File: src/rtl/debounce_pkg.sv
// debounce_pkg: shared state encoding and per-slot step function for the debounce scheduler.
//   deb_state_t : UP / FALLING / DOWN / RISING channel states
//   step_res_t  : next state plus set/clear requests for the debounced level
package debounce_pkg;

  typedef enum logic [1:0] {UP, FALLING, DOWN, RISING} deb_state_t;

  typedef struct packed {
    deb_state_t nxt;
    logic       set_o;
    logic       clr_o;
  } step_res_t;

  // hit = sample equals the pressed level; a level is accepted only on the second agreeing sample
  function automatic step_res_t deb_step(deb_state_t st, logic hit);
    step_res_t r;
    r.nxt   = st == UP      ? (hit ? FALLING : UP) :
              st == FALLING ? (hit ? DOWN    : UP) :
              st == DOWN    ? (hit ? DOWN    : RISING) :
                              (hit ? DOWN    : UP);
    r.set_o = st == FALLING && hit;
    r.clr_o = st == RISING && !hit;
    return r;
  endfunction

endpackage

File: src/rtl/debounce_step.sv
// debounce_step: combinational next-state engine shared by all channels.
//   state_i   : stored state of the serviced channel
//   sample_i  : synchronized raw level of that channel
//   next_o    : state to write back
//   press_o   : debounced level rises on this step
//   release_o : debounced level falls on this step
module debounce_step
  import debounce_pkg::*;
#(
  parameter logic PRESSED = 1'b1
) (
  input  deb_state_t state_i,
  input  logic       sample_i,
  output deb_state_t next_o,
  output logic       press_o,
  output logic       release_o
);

  step_res_t r;

  always_comb r = deb_step(state_i, sample_i == PRESSED);

  assign next_o    = r.nxt;
  assign press_o   = r.set_o;
  assign release_o = r.clr_o;

endmodule

File: src/rtl/debounce_scheduler.sv
// debounce_scheduler: time-multiplexed debouncer, one shared step engine serving N_CH channels round-robin.
//   clk_i     : clock, rising edge
//   rst_ni    : asynchronous active-low reset
//   en_i      : scan enable, low freezes prescaler, pointer and channel state
//   btn_i     : raw button levels, asynchronous to clk_i
//   level_o   : debounced levels, 1 = pressed
//   press_o   : one-cycle pulse when a debounced level rises
//   release_o : one-cycle pulse when a debounced level falls
module debounce_scheduler
  import debounce_pkg::*;
#(
  parameter int   N_CH    = 4,
  parameter logic PRESSED = 1'b1,
  parameter int   DIV     = 50000
) (
  input  logic            clk_i,
  input  logic            rst_ni,
  input  logic            en_i,
  input  logic [N_CH-1:0] btn_i,
  output logic [N_CH-1:0] level_o,
  output logic [N_CH-1:0] press_o,
  output logic [N_CH-1:0] release_o
);

  localparam int PW = N_CH > 1 ? $clog2(N_CH) : 1;
  localparam int CW = DIV > 1 ? $clog2(DIV) : 1;

  logic [N_CH-1:0] meta_q, sync_q;
  logic [CW-1:0]   cnt_q, cnt_d;
  logic [PW-1:0]   ptr_q, ptr_d;
  deb_state_t      st_q [N_CH];
  deb_state_t      st_d [N_CH];
  logic [N_CH-1:0] o_q, o_d, press_q, press_d, release_q, release_d;
  logic            tick;
  deb_state_t      nxt;
  logic            set_o, clr_o;

  // synchronizers keep running regardless of en_i
  always_ff @(posedge clk_i or negedge rst_ni)
    if (!rst_ni) begin
      meta_q <= {N_CH{~PRESSED}};
      sync_q <= {N_CH{~PRESSED}};
    end else begin
      meta_q <= btn_i;
      sync_q <= meta_q;
    end

  assign tick = en_i && cnt_q == CW'(DIV - 1);

  debounce_step #(.PRESSED(PRESSED)) u_step (
    .state_i   (st_q[ptr_q]),
    .sample_i  (sync_q[ptr_q]),
    .next_o    (nxt),
    .press_o   (set_o),
    .release_o (clr_o)
  );

  always_comb begin
    cnt_d     = !en_i ? cnt_q : tick ? '0 : cnt_q + 1'b1;
    ptr_d     = !tick ? ptr_q : ptr_q == PW'(N_CH - 1) ? '0 : ptr_q + 1'b1;
    st_d      = st_q;
    o_d       = o_q;
    press_d   = '0;
    release_d = '0;
    for (int k = 0; k < N_CH; k++)
      if (tick && ptr_q == PW'(k)) begin
        st_d[k]      = nxt;
        o_d[k]       = set_o ? 1'b1 : clr_o ? 1'b0 : o_q[k];
        press_d[k]   = set_o;
        release_d[k] = clr_o;
      end
  end

  always_ff @(posedge clk_i or negedge rst_ni)
    if (!rst_ni) begin
      cnt_q     <= '0;
      ptr_q     <= '0;
      st_q      <= '{default: UP};
      o_q       <= '0;
      press_q   <= '0;
      release_q <= '0;
    end else begin
      cnt_q     <= cnt_d;
      ptr_q     <= ptr_d;
      st_q      <= st_d;
      o_q       <= o_d;
      press_q   <= press_d;
      release_q <= release_d;
    end

  assign level_o   = o_q;
  assign press_o   = press_q;
  assign release_o = release_q;

endmodule

File: config.mk
export PLATFORM = asap7
export DESIGN_NAME = debounce_scheduler
export DESIGN_NICKNAME = d
export VERILOG_FILES = /design/src/rtl/debounce_pkg.sv /design/src/rtl/debounce_step.sv /design/src/rtl/debounce_scheduler.sv
export SDC_FILE = /design/constraint.sdc
export NUM_CORES = 1
export LEC_CHECK = 0
export BUFFER_PORTS_ARGS = -buffer_cell BUFx2_ASAP7_75t_R
export CORE_AREA = 1 1 11 11.2
export CORNER = BC
export DETAILED_ROUTE_END_ITERATION = 8
export DIE_AREA = 0 0 12 12.2
export PLACE_DENSITY = 0.53
export SLEW_MARGIN = 30
export SYNTH_ARGS = -nofsm -noshare
export SYNTH_HDL_FRONTEND = slang
export SYNTH_SLANG_ARGS = --single-unit
File: constraint.sdc
# times in ps, capacitances in fF
create_clock -name clk_i -period 175 [get_ports clk_i]
set_input_delay 26.25 -clock clk_i [delete_from_list [all_inputs] [get_ports clk_i]]
set_output_delay 26.25 -clock clk_i [all_outputs]
set_load 10 [all_outputs]
File: asap7_excerpts/config.mk
# Some lines of asap7/config.mk
# A value set with ?= is a default, which the design's own settings replace.
export DONT_USE_CELLS          = *x1p*_ASAP7* *xp*_ASAP7*
export DONT_USE_CELLS          += SDF* ICG*
export PLACE_DENSITY ?= 0.60
export MIN_ROUTING_LAYER       ?= M2
export MIN_CLK_ROUTING_LAYER   ?= M4
export MAX_ROUTING_LAYER       ?= M7
File: asap7_excerpts/tech.lef
# Some lines of asap7/lef/asap7_tech_1x_201209.lef
LAYER M1
  TYPE ROUTING ;
  DIRECTION VERTICAL ;
  PITCH 0.036 ;
  WIDTH 0.018 ;
END M1
LAYER M2
  TYPE ROUTING ;
  DIRECTION HORIZONTAL ;
  WIDTH 0.018 ;
  PITCH 0.045 0.036 ;
END M2
LAYER M3
  TYPE ROUTING ;
  DIRECTION VERTICAL ;
  PITCH 0.036 ;
  WIDTH 0.018 ;
END M3
LAYER M4
  TYPE ROUTING ;
  DIRECTION HORIZONTAL ;
  PITCH 0.048 ;
  WIDTH 0.024 ;
END M4
LAYER M5
  TYPE ROUTING ;
  DIRECTION VERTICAL ;
  PITCH 0.048 ;
  WIDTH 0.024 ;
END M5
LAYER M6
  TYPE ROUTING ;
  DIRECTION HORIZONTAL ;
  PITCH 0.064 ;
  WIDTH 0.032 ;
END M6
LAYER M7
  TYPE ROUTING ;
  DIRECTION VERTICAL ;
  PITCH 0.064 ;
  WIDTH 0.032 ;
  TYPE ROUTING ;
  DIRECTION VERTICAL ;
END M7
# Some lines of asap7/lef/asap7sc7p5t_28_R_1x_220121a.lef
SITE asap7sc7p5t
  CLASS CORE ;
  SIZE 0.054 BY 0.270 ;
END asap7sc7p5t
File: asap7_excerpts/setRC.tcl
# Some lines of asap7/setRC.tcl
# kohm/um and fF/um, for estimates until the routed wires are extracted.
set_layer_rc -layer M2 -resistance 4.62311E-02 -capacitance 1.84542E-01
set_layer_rc -layer M3 -resistance 3.63251E-02 -capacitance 1.53955E-01
set_layer_rc -layer M4 -resistance 2.03083E-02 -capacitance 1.89434E-01
set_layer_rc -layer M5 -resistance 1.93005E-02 -capacitance 1.71593E-01
set_layer_rc -layer M6 -resistance 1.18619E-02 -capacitance 1.76146E-01
set_layer_rc -layer M7 -resistance 1.25311E-02 -capacitance 1.47030E-01
set_wire_rc -signal -resistance 3.23151E-02 -capacitance 1.73323E-01
set_wire_rc -clock -resistance 5.13971E-02 -capacitance 1.44549E-01
File: asap7_excerpts/cells.lib
/* An excerpt, not the whole library; the values are those that the flow read. Cells: for some kinds
   of gate, the type with the most total area after synthesis of run 1. It also covers part of the
   worst setup path after layout of run 1. Delay tables are given for some arcs of that path.
   Further tables are examples, with their first few index points only. Units and nominal
   conditions, the same in each file, are given once. Other cells, attributes and tables are
   omitted. */
/* asap7/lib/NLDM/asap7sc7p5t_INVBUF_RVT_FF_nldm_220122.lib.gz */
library (asap7sc7p5t_INVBUF_RVT_FF_nldm_211120) {
  delay_model : table_lookup;
  capacitive_load_unit (1,ff);
  leakage_power_unit : "1pW";
  time_unit : "1ps";
  voltage_unit : "1V";
  nom_temperature : 0;
  nom_voltage : 0.77;
  operating_conditions (PVT_0P77V_0C) {
    process : 1;
    temperature : 0;
    voltage : 0.77;
  }
  cell (INVx1_ASAP7_75t_R) {
    area : 0.04374;
    leakage_power () {
      value : 32.6162;
    }
    pin (Y) {
      direction : output;
      function : "!A";
    }
    pin (A) {
      direction : input;
      capacitance : 0.683716;
    }
  }
}
/* asap7/lib/NLDM/asap7sc7p5t_SIMPLE_RVT_FF_nldm_211120.lib.gz */
library (asap7sc7p5t_SIMPLE_RVT_FF_nldm_250407) {
  lu_table_template (delay_template_7x7) {
    variable_1 : input_net_transition;
    variable_2 : total_output_net_capacitance;
  }
  cell (NAND2x1_ASAP7_75t_R) {
    area : 0.08748;
    cell_leakage_power : 73.0228;
    leakage_power () {
      value : 73.0228;
    }
    pin (Y) {
      direction : output;
      function : "(!A) + (!B)";
    }
    pin (A) {
      direction : input;
      capacitance : 1.07898;
    }
    pin (B) {
      direction : input;
      capacitance : 1.08055;
    }
  }
  cell (OR3x1_ASAP7_75t_R) {
    area : 0.08748;
    pin (Y) {
      direction : output;
      function : "(A) + (B) + (C)";
      timing () {
        related_pin : "A";
        timing_sense : positive_unate;
        timing_type : combinational;
        cell_fall (delay_template_7x7) {
          index_1 ("5, 10, 20, 40, 80, 160, 320");
          index_2 ("0.72, 1.44, 2.88, 5.76, 11.52, 23.04, 46.08");
          values ( \
            "17.9991, 20.5635, 24.8166, 32.2026, 45.8747, 72.5993, 125.823", \
            "19.2306, 21.7854, 26.045, 33.4353, 47.1098, 73.841, 127.065", \
            "22.079, 24.6317, 28.8915, 36.2849, 49.9621, 76.7037, 129.928", \
            "26.5332, 29.1725, 33.542, 41.0852, 54.8386, 81.5859, 134.822", \
            "33.1559, 35.8486, 40.2492, 47.8224, 61.7935, 88.764, 142.04", \
            "43.2044, 46.103, 50.6897, 58.3465, 72.2511, 99.2284, 152.798", \
            "59.3552, 62.4705, 67.4788, 75.4555, 89.3861, 116.242, 169.615" \
          );
        }
      }
    }
    pin (A) {
      direction : input;
      capacitance : 0.653695;
    }
    pin (B) {
      direction : input;
      capacitance : 0.613187;
    }
    pin (C) {
      direction : input;
      capacitance : 0.646268;
    }
  }
  cell (XNOR2x2_ASAP7_75t_R) {
    area : 0.16038;
    cell_leakage_power : 154.365;
    leakage_power () {
      value : 154.365;
    }
    pin (Y) {
      direction : output;
      function : "(A * B) + (!A * !B)";
    }
    pin (A) {
      direction : input;
      capacitance : 1.08224;
    }
    pin (B) {
      direction : input;
      capacitance : 1.01434;
    }
  }
}
/* asap7/lib/NLDM/asap7sc7p5t_SEQ_RVT_FF_nldm_220123.lib */
library (asap7sc7p5t_SEQ_RVT_FF_nldm_220123) {
  lu_table_template (delay_template_7x7) {
    variable_1 : input_net_transition;
    variable_2 : total_output_net_capacitance;
  }
  power_lut_template (passive_power_template_7x1) {
    variable_1 : input_transition_time;
  }
  cell (DFFASRHQNx1_ASAP7_75t_R) {
    area : 0.37908;
    leakage_power () {
      value : 190.671;
    }
    pin (QN) {
      direction : output;
      function : "IQN";
      timing () {
        related_pin : "CLK";
        timing_sense : non_unate;
        timing_type : rising_edge;
        cell_fall (delay_template_7x7) {
          index_1 ("5, 10, 20, 40, 80, 160, 320");
          index_2 ("0.72, 1.44, 2.88, 5.76, 11.52, 23.04, 46.08");
          values ( \
            "36.5224, 40.4407, 46.7566, 56.3899, 71.9257, 99.6584, 153.253", \
            "38.0546, 41.9779, 48.2945, 57.9249, 73.4601, 101.169, 154.744", \
            "40.8568, 44.7739, 51.0991, 60.73, 76.2625, 103.966, 157.508", \
            "45.0069, 48.9207, 55.2367, 64.8754, 80.4174, 108.155, 161.747", \
            "50.5199, 54.4289, 60.7485, 70.3828, 85.9414, 113.695, 167.257", \
            "57.7569, 61.6462, 67.9493, 77.5765, 93.1119, 120.851, 174.49", \
            "66.8251, 70.6945, 76.9778, 86.5942, 102.135, 129.85, 183.41" \
          );
        }
      }
    }
    pin (CLK) {
      direction : input;
      capacitance : 0.503152;
      internal_power () {
        when : "(!D * !RESETN * !SETN * !QN)";
        rise_power (passive_power_template_7x1) {
          index_1 ("5, 10, 20");
          values ( \
            "0.3345, 0.32966, 0.324972" \
          );
        }
      }
    }
    pin (D) {
      direction : input;
      capacitance : 0.623429;
    }
    pin (RESETN) {
      direction : input;
      capacitance : 0.802909;
    }
    pin (SETN) {
      direction : input;
      capacitance : 1.16446;
    }
    ff (IQN,IQNN) {
      clear : "!SETN";
      clocked_on : "CLK";
      next_state : "!D";
      preset : "!RESETN";
    }
  }
}
## After elaboration in Yosys (flattened, before gate mapping)

Index checks and enable logic that the tools add are counted.

- Register bits after elaboration: 46
- Bits in latches: 0
- RAM bits: 0
- Memory bits (read-only): 0
- Input port bits: 7
- Output and inout port bits: 12
- Memories: 0

- Add/sub/neg operators: 2
- Multipliers: 0
- Divide/modulo/power cells: 0
- Order comparisons: 2
- Equality and inequality tests: 7
- Shift-type cells: 0
- Multiplexer cells: 23
- Bitwise logic cells: 1
- Reduce and logical (&&, ||, !) cells: 15

Operator list:

| cell | number |
|---|---|
| adder 16 x 1 -> 16 bit, second input constant | 1 |
| equality test 16 bit, second input constant | 1 |
| 2-to-1 mux 16 bit | 1 |
| 2-to-1 mux 2 bit | 7 |
| 2-to-1 mux 1 bit | 13 |
| equality test 2 bit, second input constant | 4 |
| AND reduction 2 bit | 4 |
| logical AND 1 bit | 7 |
| binary-select mux 2 bit (select 2 bit) | 1 |
| equality test 2 x 1 -> 1 bit, second input constant | 2 |
| zero test 2 bit | 2 |
| greater-or-equal comparator 3 bit, second input constant | 1 |
| < comparator 2 x 3 -> 1 bit, second input constant | 1 |
| NOT 2 -> 3 bit | 1 |
| adder 2 x 1 -> 2 bit, second input constant | 1 |
| binary-select mux 1 bit (select 2 bit) | 1 |
| nonzero test 2 bit | 1 |
| zero test 1 bit | 1 |

## Logic depth before layout (Yosys ltp)

Gate-level depths: netlist of run 1.

- Depth after elaboration: 8
- Gate-level depth with buffers: 8
- Mapped depth without buffers: 5

## Cells and area by module

A second synthesis of run 1 with hierarchy kept.

- Cells, all modules: 220
- Area total of the unflattened synthesis: 32.907 µm²

Modules (own cells, without submodules):

| module | instances | cells each | area an instance (µm²) | seq. area each (µm²) |
|---|---|---|---|---|
| debounce_scheduler | 1 | 212 | 32.076 | 17.438 |
| debounce_step | 1 | 8 | 0.831 | 0.000 |

## Worst setup path before layout of run 1

OpenSTA, ideal clock, no wires.

- Path type: register to register
- Start: register cnt_q[0]
- End: register st_q[2] (netlist bit)
- Library setup time: 14.7 ps
- Arrival time: 180.6 ps
- Data required time: 160.3 ps
- Path slack: -20.3 ps
- Stages on the path, launching flop included: 6
- Buffers on the path: 0
- Period minus slack after synthesis: 195.3 ps
- Cells stage by stage: DFFASRHQNx1 OR2x2 OR3x2 OR5x1 NAND2x1 OA21x2

- Cells in the longest elaborated chain, start to end: 3

RTL lines:

| what | RTL line | source |
|---|---|---|
| start: declaration | debounce_scheduler.sv:29 | `logic [CW-1:0] cnt_q, cnt_d;` |
| start signal: assignment | debounce_scheduler.sv:83 | `cnt_q <= cnt_d;` |
| equality test 16 bit | debounce_scheduler.sv:48 | `assign tick = en_i && cnt_q == CW'(DIV - 1);` |
| logical AND 1 bit | debounce_scheduler.sv:48 |  |
| logical AND 1 bit | debounce_scheduler.sv:66 | `if (tick && ptr_q == PW'(k)) begin` |
| end signal: assignment | debounce_scheduler.sv:85 | `st_q <= st_d;` |
| end: declaration | debounce_scheduler.sv:31 | `deb_state_t st_q [N_CH];` |

No other way between the ends.
A chain may end at the register's enable or synchronous reset.

## Worst setup path in the final report of run 1

- Start: register cnt_q[5]
- End: register cnt_q[10]

- Cells in the longest elaborated chain, start to end: 3
- Elaborated cells on any way between the ends: 4
- Classes of those cells: add/sub (1); eq/ne (1); mux (1); reduce/logical (1)

RTL lines:

| what | RTL line | source |
|---|---|---|
| branches (longest 2 deep; another with adder 16 x 1 -> 16 bit) | - |  |
| 2-to-1 mux 16 bit * | debounce_scheduler.sv:59 | `cnt_d = !en_i ? cnt_q : tick ? '0 : cnt_q + 1'b1;` |

Mark *: on every way between the ends.

## Use of the excerpt's cells after synthesis of run 1

Cells by type:

| cell | number | area (µm²) |
|---|---|---|
| DFFASRHQNx1 | 46 | 17.438 |
| XNOR2x2 | 13 | 2.085 |
| NAND2x1 | 15 | 1.312 |
| INVx1 | 28 | 1.225 |
| OR3x1 | 7 | 0.612 |
| other types (28) | 92 | 11.285 |
| all cells | 201 | 33.957 |

## Cell delays on the worst setup path of the routed design of run 1

Loads are pin plus wire capacitance. Wire resistance can move a delay away from a plain table lookup.

- Path type: register to register
- Launch clock arrival: 39.5 ps

Arcs:

| cell | pins | edge in and out | wire delay to the input (ps) | slew at the input (ps) | fanout | load capacitance (fF) | arc delay (ps) |
|---|---|---|---|---|---|---|---|
| DFFASRHQNx1 | CLK -> QN | rise -> fall | 0.0 | 27.7 | 4 | 3.42 | 54.4 |
| BUFx3 | A -> Y | fall -> fall | 0.3 | 30.2 | 1 | 0.71 | 18.4 |
| OR4x1 | A -> Y | fall -> fall | 0.1 | 5.6 | 1 | 0.87 | 22.4 |
| OR3x1 | B -> Y | fall -> fall | 0.1 | 10.7 | 3 | 2.33 | 25.5 |
| OR3x1 | A -> Y | fall -> fall | 0.2 | 17.0 | 2 | 2.82 | 27.7 |
| NOR2x1 | A -> Y | fall -> rise | 0.4 | 19.3 | 1 | 1.05 | 10.6 |
| XNOR2x2 | B -> Y | rise -> rise | 0.1 | 11.3 | 1 | 0.73 | 21.0 |

- Arrival time: 220.7 ps
- Data required time: 202.2 ps
- Path slack: -18.4 ps

==> impl_metrics.csv, run 1 <==
group,metric,value,unit
status,status,"complete, but fails checks",
status,violations,"negative setup slack",
place,post-dp-hpwl,415,µm
logic_synthesis,synth_area_leader_cell,"DFFASRHQNx1",
critical_path,cp_slowest_cell,"DFFASRHQNx1",
job,drv_cap,0,
detailed_routing,vias,2197,
logic_synthesis,synthCells,201,
layout,antenna_cells,0,
logic_synthesis,ys_seq_elements,46,
grt,top_usage_layer,"M2",
detailed_routing,routed_wl,559,µm
hold_path,hp-class,"in -> reg",
logic_synthesis,synth.top_cell.area_share,0.514,
die,io_pins,19,
power,ir_worst_vdd,7.78,mV
sta,holdWs,4.94,ps
sta,maxSlewViolCount,0,
grt,m2_usage,0.114,
clock_network,tritoncts,"built",
logic_synthesis,syn_avg_cell_area,0.169,µm²
clock_network,htreeDepth,2,
sta,rsz0062_at_grt,"yes",
logic_synthesis,synthTopCellsByCount,"DFFASRHQNx1, INVx1, NAND2x1, NOR2x1, XNOR2x2",
sta,finalHoldViolCount,0,
critical_path,critical_path_required,202,ps
sta,min_period_over_period,1.11,
critical_path,crit_type,"reg -> reg",
logic_synthesis,synth.area.top_cells,"DFFASRHQNx1, XNOR2x2, NAND2x1",
detailed_routing,drt_iter0_markers,39,
layout,fin_nets,339,
critical_path,path_cells,"BUFx3 -> OR4x1 -> OR3x1 -> OR3x1 -> NOR2x1 -> XNOR2x2",
power,p_per_area,23300,nW/µm²
sta,slew_headroom,0.703,
die,rows,37,
logic_synthesis,yosys_most_used_dff,"DFFASRHQNx1",
logic_synthesis,yosysMostFrequentCell,"DFFASRHQNx1",
detailed_routing,antenna_left,0,
detailed_routing,vias_per_cell,5.42,
detailed_routing,drc_errors,0,
clock_network,clock_latency,42,ps
logic_synthesis,syn_area,34.0,µm²
grt,use_m3,0.0992,
sta,fmax,5170,MHz
place,place_area,42.5,µm²
die,start_util,0.342,
grt,gr-usage-m4,0.0182,
die,core_area,99.3,µm²
grt,grt_max_degree,47,
layout,area_delta_synth_final,34.1,%
critical_path,cp-end-kind,"flip-flop",
critical_path,cp_common_cell,"OR3x1",
layout,fillers,525,
logic_synthesis,ys_types,33,
place,io_buffers,18,
critical_path,arrival,221,ps
critical_path,critPathTopFamily,"simple AND/OR/NAND/NOR gates",
critical_path,crit_path_max_incr_delay,54,ps
grt,grt.total_usage,0.0499,
die,die_h,12.2,µm
sta,setup_viol,31,
layout,final_util,0.459,
critical_path,cp_num_buf_inv,1,
clock_network,cts_buffers,5,
logic_synthesis,async_reset_ff_frac,1.00,
sta,skew,5.22,ps
clock_network,root_buffer,"BUFx2",
power,p_leak,26.3,nW
layout,finalInstanceArea,45.5,µm²
die,die_area,146,µm²
layout,drive_gt1_frac,0.447,
detailed_routing,wl_per_cell,1.38,µm
clock_network,clock_sinks,46,
critical_path,critPathMaxFanout,4,
grt,grt_pass1_vias,2022,
clock_network,cts.clk_slew.worst_paths,28,ps
logic_synthesis,ys_seq_area_frac,0.514,
sta,finalCriticalPeriod,193,ps
logic_synthesis,yosysWarnings,1,
clock_network,cts_buffer_depth,2,
sta,setup_ws,-18.4,ps
critical_path,startpoint_type,"flip-flop",
grt,grt_overflow_total,0,
sta,tightestPinTransition,95.1,ps
die,die_w,12,µm
sta,tns,-372,ps
place,routabilityCongestion,0.529,
grt,grt_pass1_wl,947,µm
detailed_routing,dr.pass1.iters,3,
per-stage QoR:
| step | total power [W] | instances | setup slack (ps) |
|---|---|---|---|
| after CTS | 0.00107 | 402 | -20.6 |
| after global routing | 0.00111 | 405 | -26.6 |
| after detailed placement | 0.000826 | 374 | -17.7 |
| after floorplan | 0.000684 | 246 | -18.4 |
| final | 0.00106 | 405 | -18.4 |
| after global placement | 0.000825 | 374 | -16.0 |
sequential cells by signal, indices dropped and copies added, names as in the netlist:
signal / flops
cnt_q: 16
level_o: 4
meta_q: 4
press_o: 4
ptr_q: 2
release_o: 4
st_q: 8
sync_q: 4
path summary, 6_finish.rpt:
kind                                start        end  slack (ps)  depth (start not counted)
worst max-delay path             cnt_q[5]  cnt_q[10]         -18                          6
max in group asynchronous          rst_ni   cnt_q[7]         137                          3
worst max register to register   cnt_q[5]  cnt_q[10]         -18                          6
worst min register to register  meta_q[1]  sync_q[1]          32                          1
min in group asynchronous          rst_ni   cnt_q[0]           6                          3
worst min-delay path             btn_i[3]  meta_q[3]           5                          3
layer usage:
metal	share of wire	wire length (µm)
M2	0.43	241
M3	0.49	274
M4	0.055	31
M5	0.018	10
M6	0	0
M7	0	0
cell usage in the layout, fill, tap and decap left out:
master	n
AND3x1	3
XNOR2x2	13
XOR2x2	2
TIEHIx1	46
NAND3x1	2
AND5x2	4
NOR2x1	12
AND4x2	3
AND2x4	2
BUFx3	50
NAND2x1	14
OR4x1	7
OA21x2	11
OR5x1	6
XNOR2x1	1
NOR2x2	1
AOI211x1	3
NAND2x2	1
AND2x2	3
BUFx6f	10
AND4x1	2
OA211x2	5
INVx1	28
AO211x2	2
OR3x2	1
DFFASRHQNx1	46
OR2x2	3
OR3x1	7
OR2x4	1
BUFx2	33
OAI21x1	2
OAI22x1	4
INVx5	1
BUFx8	1
OR2x6	1
worst min-delay path, cell delays in order:
cell	delay, ps
BUFx2	10
BUFx2	12
BUFx2	12
layout make-up:
class | count | area (µm²) | area share
flip-flops and latches | 46 | 17.4 | 0.383
clock buffers | 6 | 0.539 | 0.0118
multi-input cells | 116 | 14.2 | 0.312
tie cells | 46 | 2.01 | 0.0442
well taps | 74 | 2.16 | 0.0474
inverters | 29 | 1.33 | 0.0291
repair buffers | 88 | 7.87 | 0.173
timing repair:
action | CTS | global route
hold endpoints to repair | 39 | 0
resized for setup | 5 | 6
endpoints found under the setup margin | 31 | 33
pin swaps | 32 | 17
setup buffers | 12 | 4
hold buffers | 10 | 0
kinds of logic after synthesis:
family,share of synthesized area
and+or+nand+nor,0.229
DFF,0.514
buffers and inverters,0.0769
AOI/OAI and AO/OA,0.103
xor gates and xnor gates,0.0760
other,0.00129
report_power, final:
| part | total (W) | leakage (nW) | internal [W] | switching (W) |
|---|---|---|---|---|
| Sequential | 0.000444 | 5.44 | 0.000400 | 0.0000435 |
| Combinational | 0.000437 | 20.5 | 0.000270 | 0.000167 |
| Clock | 0.000183 | 0.370 | 0.0000646 | 0.000118 |
| Total | 0.00106 | 26.3 | 0.000735 | 0.000329 |
Note: power is estimated with default switching activity, not from simulation.
==> inputs of run 2 (changes only) <==
--- a/config.mk
+++ b/config.mk
@@ -8,6 +8,7 @@
 export BUFFER_PORTS_ARGS = -buffer_cell BUFx2_ASAP7_75t_R
 export CORE_AREA = 1 1 11 11.2
 export CORNER = BC
+export CTS_BUF_LIST = BUFx8_ASAP7_75t_R
 export DETAILED_ROUTE_END_ITERATION = 8
 export DIE_AREA = 0 0 12 12.2
 export PLACE_DENSITY = 0.53
==> run 2 against run 1 <==
The run still ends with negative setup slack unresolved. First-iteration DRC count shrank 23%. Global-route usage is essentially flat. Sequential share of layout area grew 0.38 points. Combinational power shrank 12%. Count of clock-buffer cells in the layout is the same. Total power grew 5.5%. Utilization shrank 0.46 points. Hold slack lost 4.6 ps. Design area shrank 0.99%. Die area is the same. Register-to-register slack gained 3 ps. Highest routed layer unchanged.
==> impl_metrics.csv, run 2 (synthesis results as in run 1) <==
group,metric,value,unit
power,seqPwrFrac,0.408,
layout,finalNonFillerCells,395,
detailed_routing,antenna_left,0,
job,drv_cap,0,
detailed_routing,wl_m4,28,µm
clock_network,htreeDepth,2,
critical_path,crit_path_max_incr_delay,51,ps
detailed_routing,drt_iter0_markers,30,
critical_path,critPathMaxFanout,5,
sta,holdWs,0.303,ps
die,io_pins,19,
sta,tightestPinTransition,99.6,ps
layout,drive_gt1_frac,0.430,
sta,tns,-275,ps
die,die_w,12,µm
clock_network,cts_buffers,5,
detailed_routing,vias_per_cell,5.43,
power,pwr-share-clk,0.250,
grt,grt_overflow_total,0,
place,io_buffers,18,
layout,seqCellArea,17.4,µm²
layout,area_delta_synth_final,32.8,%
status,violations,"negative setup slack",
detailed_routing,wl_m3,272,µm
layout,multi_input_area,14.2,µm²
detailed_routing,dr.pass1.iters,3,
critical_path,startpoint_type,"flip-flop",
power,ir_worst_vdd,6.85,mV
layout,fillers,522,
place,dp_cells,374,
layout,top_regs,"cnt_q (16), st_q (8)",
status,status,"complete, but fails checks",
critical_path,crit_type,"reg -> reg",
grt,grt.total_usage,0.0499,
layout,largest_reg_flops,16,
layout,final_util,0.454,
clock_network,cts.clk_slew.worst_paths,12,ps
power,switchingPower,0.000327,W
critical_path,cp_num_buf_inv,1,
sta,maxSlewViolCount,0,
grt,grt_pass1_vias,2012,
power,p_int,0.000795,W
die,die_area,146,µm²
die,rows,37,
sta,finalCriticalPeriod,191,ps
place,post-dp-hpwl,415,µm
critical_path,cp_slowest_cell,"DFFASRHQNx1",
hold_path,hp-class,"in -> async",
clock_network,cts_buffer_depth,2,
power,p_leak,25.9,nW
critical_path,path_cells,"OR2x2 -> OR3x2 -> OR5x1 -> BUFx3 -> OAI22x1",
sta,setup_viol,27,
sta,rsz0062_at_grt,"yes",
critical_path,critical_path_required,198,ps
power,p_comb_frac,0.343,
sta,skew,2.60,ps
critical_path,cp-end-kind,"flip-flop",
power,swShare,0.291,
place,routabilityCongestion,0.529,
layout,antenna_cells,0,
clock_network,clock_sinks,46,
critical_path,critPathTopFamily,"simple AND/OR/NAND/NOR gates",
clock_network,root_buffer,"BUFx8",
die,core_area,99.3,µm²
detailed_routing,vias,2145,
grt,grt_pass1_wl,937,µm
layout,fin_nets,329,
clock_network,clock_latency,38,ps
clock_network,tritoncts,"built",
die,die_h,12.2,µm
detailed_routing,routed_wl,554,µm
detailed_routing,drc_errors,0,
layout,layout_common_cells,"DFFASRHQNx1, TIEHIx1, BUFx3",
die,start_util,0.342,
detailed_routing,wl_per_cell,1.40,µm
sta,finalHoldViolCount,0,
power,p_per_area,24900,nW/µm²
grt,grt_max_degree,47,
critical_path,arrival,213,ps
sta,setup_ws,-15.8,ps
sta,min_period_over_period,1.09,
sta,fmax,5240,MHz
layout,largest-register,"cnt_q",
detailed_routing,wirelength_m2,239,µm
sta,slew_headroom,0.689,
run 2: cell types whose count changed in the layout (fill, tap and decap cells not counted), sizes merged:
cell,change
BUF,-10
run 2: worst reg2reg max path: stages, from the launching register on:
cell and delay [ps]:
DFFASRHQNx1 51, OR2x2 23, OR3x2 29, OR5x1 43, BUFx3 21, OAI22x1 10
run 2: final cells by class:
| type | count | share of cell area |
|---|---|---|
| Sequential cell | 46 | 0.387 |
| Multi-Input combinational cell | 116 | 0.315 |
| Tie cell | 46 | 0.0446 |
| Clock buffer | 6 | 0.0233 |
| Inverter | 29 | 0.0294 |
| Timing Repair Buffer | 78 | 0.153 |
| Tap cell | 74 | 0.0479 |
run 2: what timing repair did:
action,in CTS,in global routing
cloned,0,0
hold buffers,8,0
setup buffers,6,1
endpoints found under the setup margin,30,33
endpoints found under the hold margin,4,0
pin swaps,24,16
gates resized for setup,2,5
run 2: power groups by stage:
stage	clock (W)	combinational [W]	sequential, W
6_report	0.000280	0.000384	0.000457
5_1_grt	0.000297	0.000403	0.000463
4_1_cts	0.000285	0.000386	0.000458
2_1_floorplan	0	0.000211	0.000473
3_3_place_gp	0	0.000357	0.000468
3_5_place_dp	0	0.000358	0.000468
run 2: metrics by stage:
| stage | total power, W | worst slack, ps | cell area, µm² |
|---|---|---|---|
| final | 0.00112 | -15.8 | 45.1 |
| after global routing | 0.00116 | -23.8 | 45.1 |
| after CTS | 0.00113 | -16.8 | 44.8 |
| after detailed placement | 0.000826 | -17.7 | 42.5 |
| after global placement | 0.000825 | -16.0 | 42.5 |
| after floorplan | 0.000684 | -18.4 | 36.0 |
run 2: final timing paths:
kind	cells past startpoint	slack, ps	to	from
max	5	-16	level_o[0]	cnt_q[2]
min	2	0.3	cnt_q[13]	rst_ni
max reg2reg	5	-16	level_o[0]	cnt_q[2]
min reg2reg	1	31	sync_q[1]	meta_q[1]
max in group asynchronous	2	144	cnt_q[7]	rst_ni
min in group clk_i	2	8	cnt_q[0]	en_i
run 2: metal layers:
| metal | vias up | global-route usage | part of all wire |
|---|---|---|---|
| M1 | 864 | - | - |
| M5 | 0 | 0.0200 | 0.023 |
| M6 | 0 | 0 | 0 |
| M2 | 1208 | 0.113 | 0.43 |
| M4 | 12 | 0.0150 | 0.051 |
| M3 | 61 | 0.0977 | 0.49 |
| M7 | - | 0 | 0 |
==> inputs of run 3 (changes only) <==
--- a/config.mk
+++ b/config.mk
@@ -11,7 +11,7 @@
 export CTS_BUF_LIST = BUFx8_ASAP7_75t_R
 export DETAILED_ROUTE_END_ITERATION = 8
 export DIE_AREA = 0 0 12 12.2
-export PLACE_DENSITY = 0.53
+export PLACE_DENSITY = 0.51
 export SLEW_MARGIN = 30
 export SYNTH_ARGS = -nofsm -noshare
 export SYNTH_HDL_FRONTEND = slang
==> run 3 against run 2 <==
The run still ends with negative setup slack unresolved. Utilization up 0.22 points. Clock skew down 0.35 ps. Largest power group unchanged. Largest cell class unchanged. Critical path type unchanged. Sequential share of layout area down 0.19 points. Worst setup slack worse by 1.1 ps. Critical endpoint is now level_o[2].
==> impl_metrics.csv, run 3 (synthesis results as in run 1) <==
group,metric,value,unit
status,status,"complete, but fails checks",
status,violations,"negative setup slack",
power,p_comb_frac,0.344,
critical_path,critPathMaxFanout,5,
detailed_routing,antenna_left,0,
sta,holdWs,6.69,ps
layout,largest_reg_flops,16,
place,io_buffers,18,
grt,use_m3,0.0963,
sta,skew,2.26,ps
clock_network,clock_latency,37,ps
detailed_routing,dr.pass1.iters,3,
die,start_util,0.342,
critical_path,rrSetupSlack,-17,ps
sta,finalCriticalPeriod,192,ps
clock_network,htreeDepth,2,
critical_path,cp_slowest_cell,"DFFASRHQNx1",
power,pwr-share-clk,0.247,
layout,top_regs,"cnt_q (16), st_q (8)",
critical_path,startpoint_type,"flip-flop",
sta,setup_viol,29,
layout,drive_gt1_frac,0.434,
sta,min_period_over_period,1.10,
critical_path,cp-end-kind,"flip-flop",
grt,grt_overflow_total,0,
power,ir_worst_vdd,7.49,mV
layout,finalNonFillerCells,399,
grt,m2_usage,0.118,
hold_path,hp-class,"in -> reg",
grt,grt_pass1_vias,1965,
sta,finalHoldViolCount,0,
detailed_routing,vias,2169,
die,die_w,12,µm
place,routabilityCongestion,0.533,
power,swShare,0.305,
sta,fmax,5210,MHz
layout,final_util,0.457,
clock_network,root_buffer,"BUFx8",
layout,layout_common_cells,"DFFASRHQNx1, TIEHIx1, BUFx3",
clock_network,cts_buffer_depth,2,
sta,rsz0062_at_grt,"yes",
critical_path,path_cells,"OR2x2 -> OR3x2 -> OR5x1 -> BUFx3 -> OAI22x1",
die,die_h,12.2,µm
critical_path,r2r_start,"cnt_q[2]",
layout,finalInstanceArea,45.3,µm²
layout,antenna_cells,0,
power,p_per_area,24600,nW/µm²
grt,grt_pass1_wl,951,µm
die,die_area,146,µm²
critical_path,crit_type,"reg -> reg",
die,io_pins,19,
detailed_routing,drt_iter0_markers,42,
clock_network,cts_buffers,5,
place,dp_cells,375,
sta,slew_headroom,0.729,
power,p_leak,26.0,nW
grt,top_usage_layer,"M2",
place,place_area,42.5,µm²
sta,tightestPinTransition,86.6,ps
layout,largest-register,"cnt_q",
grt,gr-usage-m4,0.0179,
detailed_routing,drc_errors,0,
sta,maxSlewViolCount,0,
clock_network,clock_sinks,46,
clock_network,tritoncts,"built",
power,switchingPower,0.000340,W
critical_path,critical_path_required,198,ps
detailed_routing,vias_per_cell,5.44,
clock_network,cts.clk_slew.worst_paths,14,ps
grt,grt.total_usage,0.0506,
die,core_area,99.3,µm²
layout,area_delta_synth_final,33.4,%
grt,grt_max_degree,25,
power,p_int,0.000773,W
detailed_routing,routed_wl,575,µm
power,seqPwrFrac,0.409,
detailed_routing,wl_per_cell,1.44,µm
critical_path,setup.worst_path.start,"cnt_q[2]",
layout,fin_nets,331,
place,post-dp-hpwl,435,µm
hold_path,hp-start,"en_i",
sta,setup_ws,-16.9,ps
job,drv_cap,0,
critical_path,arrival,214,ps
die,rows,37,
critical_path,crit_path_max_incr_delay,52,ps
## run 3: cell count changes in the layout (fill, tap and decap cells not counted)
cell and change:
INVx4 +1, BUFx2 +1, BUFx8 -1, BUFx3 +2, AND2x2 -2, AND2x4 +2
BUFx4f +1, INVx1 +1, BUFx6f -2, INVx3 +1
## run 3: layer usage
metal,vias to the layer above,routed length (µm)
M2,1225,255
M6,0,0
M4,12,30
M1,870,-
M3,62,275
M7,-,0
M5,0,13
## run 3: worst max-delay path, delay by kind of cell (launching register included)
kind / cells / cell delay (ps)
buf+inv: 1 / 20
simple gates: 3 / 94
compound gates: 1 / 10
flops: 1 / 52
## run 3: stage by stage
step           power (W)  TNS, ps  worst slack, ps
2_1_floorplan   0.000684     -268            -18.4
3_3_place_gp    0.000827     -223            -14.1
3_5_place_dp    0.000829     -244            -15.8
4_1_cts          0.00111     -286            -17.6
5_1_grt          0.00116     -429            -20.9
6_report         0.00111     -290            -16.9
## run 3: layout make-up
type	count	area [µm²]
tap	74	2.16
inverter	29	1.33
sequential	46	17.4
timing repair buffer	80	6.98
clock buffer	5	0.875
fill	554	53.9
tie	46	2.01
multi-input combinational	116	14.3
clock inverter	3	0.204
## run 3: path summary, 6_finish.rpt
check / endpoint / depth (start not counted)
setup / recovery: level_o[2] / 5
hold / removal: cnt_q[0] / 2
setup reg to reg: level_o[2] / 5
hold reg to reg: sync_q[0] / 1
max in group asynchronous: st_q[7] / 3
min in group asynchronous: press_o[0] / 2
## run 3: power groups by stage
| stage | clock network (W) | registers (W) | logic, W |
|---|---|---|---|
| final | 0.000275 | 0.000455 | 0.000383 |
| after global routing | 0.000294 | 0.000461 | 0.000402 |
| after CTS | 0.000281 | 0.000456 | 0.000376 |
| after detailed placement | 0 | 0.000463 | 0.000366 |
| after global placement | 0 | 0.000462 | 0.000365 |
| after floorplan | 0 | 0.000473 | 0.000211 |
## run 3: timing repair
item,in CTS,in global routing
hold buffers,8,1
endpoints found under the hold margin,4,7
setup buffers,2,5
resized for setup,7,3
setup endpoints to repair,31,33
pin swaps,18,14
